<file path="src/rtl/serial_adder_fsm.sv">
// Digit-serial adder: DIGIT full-adder cells reused over WIDTH/DIGIT cycles behind a start/busy/done handshake.
// Define SERIAL_ADDER_FSM_OVF_EN to add the registered two's-complement overflow output ovf.
module serial_adder_fsm #(
    parameter int WIDTH = 8,
    parameter int DIGIT = 1
) (
    input  logic             clk,
    input  logic             rst,
    input  logic             start,
    input  logic [WIDTH-1:0] a,
    input  logic [WIDTH-1:0] b,
    input  logic             cin,
    output logic             busy,
    output logic             done,
    output logic [WIDTH-1:0] sum,
    output logic             cout
`ifdef SERIAL_ADDER_FSM_OVF_EN
    ,
    output logic             ovf
`endif
);

    localparam int N  = WIDTH / DIGIT;
    localparam int CW = (N > 1) ? $clog2(N) : 1;

    typedef enum logic [1:0] {S_IDLE, S_RUN, S_DONE} state_t;

    state_t           r_state;
    logic [WIDTH-1:0] r_a;
    logic [WIDTH-1:0] r_b;
    logic [WIDTH-1:0] r_res;
    logic             r_carry;
    logic [CW-1:0]    r_cnt;
    logic             r_busy;
    logic             r_done;
    logic [WIDTH-1:0] r_sum;
    logic             r_cout;

    logic [DIGIT:0]   w_c;
    logic [DIGIT-1:0] w_s;
    logic [WIDTH-1:0] w_res_next;
    logic             w_last;

    // Carry chain through DIGIT full-adder cells, seeded by the carry flop.
    assign w_c[0] = r_carry;
    generate
        for (genvar gi = 0; gi < DIGIT; gi++) begin : g_fa
            assign w_s[gi]   = r_a[gi] ^ r_b[gi] ^ w_c[gi];
            assign w_c[gi+1] = (r_a[gi] & r_b[gi]) | (w_c[gi] & (r_a[gi] ^ r_b[gi]));
        end
        if (DIGIT == WIDTH) begin : g_res_full
            assign w_res_next = w_s;
        end else begin : g_res_shift
            assign w_res_next = {w_s, r_res[WIDTH-1:DIGIT]};
        end
    endgenerate

    assign w_last = (r_cnt == CW'(N - 1));

`ifdef SERIAL_ADDER_FSM_OVF_EN
    logic r_ovf;
    assign ovf = r_ovf;
`endif

    always_ff @(posedge clk) begin
        if (rst) begin
            r_state <= S_IDLE;
            r_a     <= '0;
            r_b     <= '0;
            r_res   <= '0;
            r_carry <= 1'b0;
            r_cnt   <= '0;
            r_busy  <= 1'b0;
            r_done  <= 1'b0;
            r_sum   <= '0;
            r_cout  <= 1'b0;
`ifdef SERIAL_ADDER_FSM_OVF_EN
            r_ovf   <= 1'b0;
`endif
        end else begin
            r_done <= 1'b0;
            case (r_state)
                S_IDLE, S_DONE: begin
                    if (start) begin
                        r_a     <= a;
                        r_b     <= b;
                        r_carry <= cin;
                        r_res   <= '0;
                        r_cnt   <= '0;
                        r_busy  <= 1'b1;
                        r_state <= S_RUN;
                    end else begin
                        r_state <= S_IDLE;
                    end
                end
                S_RUN: begin
                    r_a     <= r_a >> DIGIT;
                    r_b     <= r_b >> DIGIT;
                    r_res   <= w_res_next;
                    r_carry <= w_c[DIGIT];
                    r_cnt   <= r_cnt + CW'(1);
                    if (w_last) begin
                        r_sum   <= w_res_next;
                        r_cout  <= w_c[DIGIT];
`ifdef SERIAL_ADDER_FSM_OVF_EN
                        // Carry into the sign bit vs. carry out of it.
                        r_ovf   <= w_c[DIGIT-1] ^ w_c[DIGIT];
`endif
                        r_busy  <= 1'b0;
                        r_done  <= 1'b1;
                        r_state <= S_DONE;
                    end
                end
                default: begin
                    r_busy  <= 1'b0;
                    r_state <= S_IDLE;
                end
            endcase
        end
    end

    assign busy = r_busy;
    assign done = r_done;
    assign sum  = r_sum;
    assign cout = r_cout;

endmodule

</file>
<file path="config.mk">
export PLATFORM = ihp-sg13g2
export DESIGN_NAME = serial_adder_fsm
export DESIGN_NICKNAME = d
export VERILOG_FILES = /design/src/rtl/serial_adder_fsm.sv
export SDC_FILE = /design/constraint.sdc
export NUM_CORES = 1
export LEC_CHECK = 0
export BUFFER_PORTS_ARGS = -buffer_cell sg13g2_buf_1
export CORE_MARGIN = 24
export CORE_UTILIZATION = 40
export CTS_CLUSTER_DIAMETER = 120
export DETAILED_ROUTE_END_ITERATION = 8
export PLACE_DENSITY = 0.59
export SYNTH_ARGS = -nofsm -noshare
export SYNTH_HDL_FRONTEND = slang
export SYNTH_SLANG_ARGS = --single-unit
</file>
<file path="constraint.sdc">
create_clock -name clk -period 0.8 [get_ports clk]
set_input_delay 0.04 -clock clk [delete_from_list [all_inputs] [get_ports clk]]
set_output_delay 0.04 -clock clk [all_outputs]
set_load 0.01 [all_outputs]
</file>
==> results of run 1 <==
-- final cells by class --
cell class,instances,area [µm²],share of cell area
inverter,1,5.44,0.00118
timing repair buffer,62,675,0.147
tie,40,290,0.0631
clock buffer,16,181,0.0394
multi-input combinational,133,1490,0.323
sequential,40,1960,0.427
-- stage by stage --
step	setup TNS [ns]	utilization	hold WS, ns	instances
2_1_floorplan	-0.0390	-	0.168	228
3_3_place_gp	-0.776	0.501	0.243	275
3_5_place_dp	-1.48	0.501	0.246	275
4_1_cts	-0.939	0.538	0.0105	295
5_1_grt	-3.12	0.536	0.00628	292
6_report	-0.715	0.536	0.0185	292
-- report_power, final --
group          switching (mW)  internal (mW)
sequential             0.0356           2.82
combinational           0.225          0.232
clock                   0.455          0.510
-- registers in the layout (all words and copies together), names as in the netlist --
signal / cells
r_b: 8
r_carry: 1
busy: 1
cout: 1
sum: 8
r_state: 2
r_a: 8
r_res: 7
done: 1
r_cnt: 3
-- critical path, stage by stage (launching register included) --
cell      delay (ns)
dfrbpq_2        0.21
nor2b_2         0.18
nor2_2          0.10
buf_8           0.10
a22oi_1         0.08
a21oi_1         0.08
-- routing by layer --
metal / wire length, µm / part of all wire
Metal5: 0 / 0
Metal4: 13 / 0.0022
Metal2: 3370 / 0.58
Metal3: 2470 / 0.42
-- worst paths after layout --
| path | from | to | slack [ns] |
|---|---|---|---|
| setup / recovery | r_state[0] | r_carry | -0.06 |
| hold / removal | a[7] | r_a[7] | 0.02 |
| setup reg to reg | r_state[0] | r_carry | -0.06 |
| hold reg to reg | sum[4] | sum[4] | 0.29 |
-- logic make-up (layout without fill, tap and decap cells) --
family                    Yosys count  after routing
buffers and inverters              15             79
muxes                              14             14
AOI/OAI and AO/OA                  27             27
and+or+nand+nor                    89             89
DFF                                40             40
xor gates and xnor gates            3              3
other                               1             40
-- synth_stat cells, types with 5 or more instances --
cell and n:
nor2_1 43, a22oi_1 9, nand2_1 12, nand2_2 8, nor3_2 13, buf_8 5
mux2_1 14, buf_1 5, a21oi_2 8, dfrbpq_1 40, a21oi_1 8
-- what timing repair did --
action                                  in CTS  in global routing
gates resized for setup                     19                 10
pin swaps                                   13                  5
endpoints found under the setup margin      39                 40
setup buffers                                4                  0
==> flow_summary.json, run 1 <==
{
  "drt_iter0_drc": 69,
  "maxCapViolCount": 0,
  "clk_path_buf_depth": 2,
  "hold_class": "in -> reg",
  "setup_ws_ns": -0.0624,
  "synth_comb_area_leader": "simple AND/OR/NAND/NOR gates",
  "clock_latency_ns": 0.22,
  "finalCritPeriodShare": 1.08,
  "rsz0062_at_grt": "true",
  "period_needed_ns": 0.862,
  "hpwlAfterDp_um": 4520,
  "grt_util_metal4": 0,
  "antenna_found_initial": 0,
  "critPathArrivalTime_ns": 0.96,
  "rows": 24,
  "grt_pass1_wl_um": 9640,
  "drtAntennaViolNets": 0,
  "synth_cell_types": 25,
  "worstMarginPinSlew_ns": 0.143,
  "fin_skew_ns": 0.00468,
  "avgSynthCellArea_um2": 19.1,
  "synth-seq-area-share": 0.543,
  "status": "complete, but fails checks",
  "viasPerCell": 4.80,
  "die-area_mm2": 0.0204,
  "ctsHoldBuffers": 0,
  "reg2reg_depth": 5,
  "cts_buffers": 9,
  "die_w_um": 143,
  "final_area_mm2": 0.00460,
  "yosys-mux-area-fraction": 0.0704,
  "clk_pin_slew_ns": 0.04,
  "top_usage_layer": "Metal2",
  "place_ws_ns": -0.0679,
  "grt_use_metal2": 0.106,
  "grt_max_degree": 9,
  "synth_xor_xnor_area_share": 0.0121,
  "start_kind": "flop",
  "core_area_mm2": 0.00858,
  "synth-seq-cells": 40,
  "ys_warn_count": 1,
  "wl_per_cell_um": 20.0,
  "cts_tree": "built",
  "area_delta_synth_final_pct": 27.6,
  "fin_nets": 307,
  "clock-sinks": 40,
  "ios": 31,
  "fill_cells": 506,
  "drv_fanout": 0,
  "ys_top_cells_by_area": "dfrbpq_1, nor2_1, mux2_1, nor3_2, buf_8",
  "synth_cells": 189,
  "mostFrequentLayoutCells": "buf_1, tiehi, dfrbpq_1",
  "grt-ovfl-total": 0,
  "synth-compound-area-share": 0.0844,
  "p_leak_nw": 268,
  "critPathKind": "reg -> reg",
  "use_metal3": 0.0679,
  "gp_congestion": 0.447,
  "cp_max_fo": 8,
  "syn_area_mm2": 0.00361,
  "dr.pass1.iters": 4,
  "hold_violations": 0,
  "hold_depth": 3,
  "grt_pass1_vias": 1667,
  "max-vdd-ir-drop_uv": 4650,
  "yosys.area.top_type": "dfrbpq_1",
  "num_vias": 1402,
  "slew_viol_final": 0,
  "fp.dieH_um": 143,
  "fmax_ghz": 1.16,
  "violations": "setup timing",
  "place_area_mm2": 0.00430,
  "taps": 0,
  "start_util": 0.420,
  "drc": 0,
  "track_usage": 0.0423,
  "port_buffers": 30,
  "mostFrequentLayoutCell": "buf_1",
  "total_power_mw": 4.28,
  "root_buffer": "buf_4",
  "wirelength_um": 5850,
  "worstPathRequired_ns": 0.90,
  "synth-simple-area-share": 0.232,
  "synth_top_flop_cell": "dfrbpq_1",
  "relSlewSlack": 0.943,
  "critPathCaptureType": "flop",
  "antenna_cells": 0,
  "setup_viol": 34,
  "p_per_area_mw_per_mm2": 929,
  "htreeDepth": 3,
  "drive_above_1_share": 0.267,
  "synth_top_area_share": 0.543
}
(Power assumes the default switching activity.)
==> run 2, diff against run 1 <==
Settings changed: MAX_ROUTING_LAYER from default to Metal4, PLACE_DENSITY 0.59 to default, PLACE_DENSITY_LB_ADDON from default to 0.08.
==> flow_summary.json, run 2 (synthesis results as in run 1) <==
{
  "htreeDepth": 3,
  "p_leak_nw": 257,
  "worstPathRequired_ns": 0.91,
  "hold_depth": 3,
  "fill_cells": 491,
  "track_usage": 0.0623,
  "fin_nets": 318,
  "wl_per_cell_um": 20.8,
  "drc": 0,
  "drt_iter0_drc": 53,
  "grt_pass1_vias": 1659,
  "slew_viol_final": 0,
  "grt-ovfl-total": 0,
  "setup_ws_ns": -0.0731,
  "antenna_cells": 0,
  "hpwlAfterDp_um": 4690,
  "taps": 0,
  "hold_violations": 0,
  "dr.pass1.iters": 4,
  "critPathArrivalTime_ns": 0.98,
  "critPathKind": "reg -> reg",
  "fp.dieH_um": 143,
  "num_vias": 1485,
  "sw_frac_of_total": 0.172,
  "period_needed_ns": 0.873,
  "cp_max_fo": 5,
  "maxCapViolCount": 0,
  "cts_buffers": 9,
  "port_buffers": 30,
  "area_delta_synth_final_pct": 34.6,
  "viasPerCell": 4.90,
  "grt_pass1_wl_um": 9920,
  "hold_class": "in -> reg",
  "antenna_found_initial": 0,
  "clk_path_buf_depth": 2,
  "finalCritPeriodShare": 1.09,
  "worstMarginPinSlew_ns": 0.184,
  "fmax_ghz": 1.15,
  "relSlewSlack": 0.927,
  "grt_max_degree": 9,
  "critPathCaptureType": "flop",
  "core_area_mm2": 0.00858,
  "register_area_mm2": 0.00197,
  "mostFrequentLayoutCell": "buf_1",
  "fin_skew_ns": 0.00559,
  "rsz0062_at_grt": "true",
  "p_sw_uw": 754,
  "ios": 31,
  "multi_input_area_mm2": 0.00155,
  "pwr-share-clk": 0.223,
  "clock_latency_ns": 0.23,
  "drive_above_1_share": 0.323,
  "final_area_mm2": 0.00485,
  "start_util": 0.420,
  "reg2reg_depth": 5,
  "holdWs_ns": 0.0117,
  "clock-sinks": 40,
  "die-area_mm2": 0.0204,
  "max-vdd-ir-drop_uv": 5000,
  "rrSetupSlack_ns": -0.07,
  "violations": "setup timing",
  "combPwrFrac": 0.125,
  "mostFrequentLayoutCells": "buf_1, tiehi, dfrbpq_1",
  "place_area_mm2": 0.00432,
  "internal-power_mw": 3.62,
  "setup_viol": 35,
  "clk_pin_slew_ns": 0.04,
  "gp_congestion": 0.560,
  "power_frac_seq": 0.653,
  "p_per_area_mw_per_mm2": 902,
  "setup_tns_ns": -0.927,
  "rows": 24,
  "drv_fanout": 0,
  "status": "complete, but fails checks",
  "drtAntennaViolNets": 0,
  "root_buffer": "buf_4",
  "start_kind": "flop",
  "cts_tree": "built",
  "die_w_um": 143,
  "wirelength_um": 6310
}
-- run 2: changes by cell type in the layout (fill, tap and decap cells not counted), sizes merged --
cell and delta:
dlygate4sd3 +1, buf +10
-- run 2: repair_timing --
| action | CTS | global route |
|---|---|---|
| hold buffers | 0 | 1 |
| setup buffers | 5 | 6 |
| pin swaps | 15 | 17 |
| setup endpoints to repair | 37 | 40 |
| gates resized for setup | 16 | 31 |
| hold endpoints to repair | 0 | 1 |
-- run 2: layout make-up --
| class | count | share of cell area |
|---|---|---|
| Inverter | 1 | 0.00112 |
| Timing Repair Buffer | 73 | 0.178 |
| Tie cell | 40 | 0.0598 |
| Multi-Input combinational cell | 133 | 0.319 |
| Sequential cell | 40 | 0.405 |
| Clock buffer | 16 | 0.0374 |
-- run 2: routing by layer --
metal / GRT usage / vias to the layer above / wire length (µm)
Metal1: - / 851 / -
Metal2: 0.112 / 627 / 3450
Metal3: 0.0721 / 7 / 2820
Metal4: 0 / 0 / 39
Metal5: - / - / 0
-- run 2: critical path, stage by stage (launching register included) --
cell,delay (ns)
dfrbpq_2,0.21
nor2b_2,0.19
nor2_2,0.10
buf_2,0.10
o21ai_1,0.09
a21oi_1,0.07
-- run 2: final timing paths --
check             start  endpoint
max reg2reg  r_state[0]  r_cnt[1]
min reg2reg      sum[0]    sum[0]
min                b[7]    r_b[7]
max          r_state[0]  r_cnt[1]
-- run 2: through the flow --
stage | power (mW) | setup WS, ns | cells | utilization
global placement | 3.31 | -0.0725 | 277 | 0.504
CTS | 4.32 | -0.0722 | 298 | 0.538
detailed placement | 3.31 | -0.104 | 277 | 0.504
finish | 4.38 | -0.0731 | 303 | 0.566
floorplan | 3.18 | -0.00611 | 228 | -
global route | 4.56 | -0.129 | 303 | 0.566
-- run 2: power by group through the flow --
stage	Clock [mW]	Combinational (mW)	Sequential, mW
6_report	0.975	0.545	2.86
4_1_cts	1.01	0.460	2.86
2_1_floorplan	0	0.303	2.88
3_3_place_gp	0	0.419	2.89
5_1_grt	1.10	0.599	2.86
3_5_place_dp	0	0.419	2.89
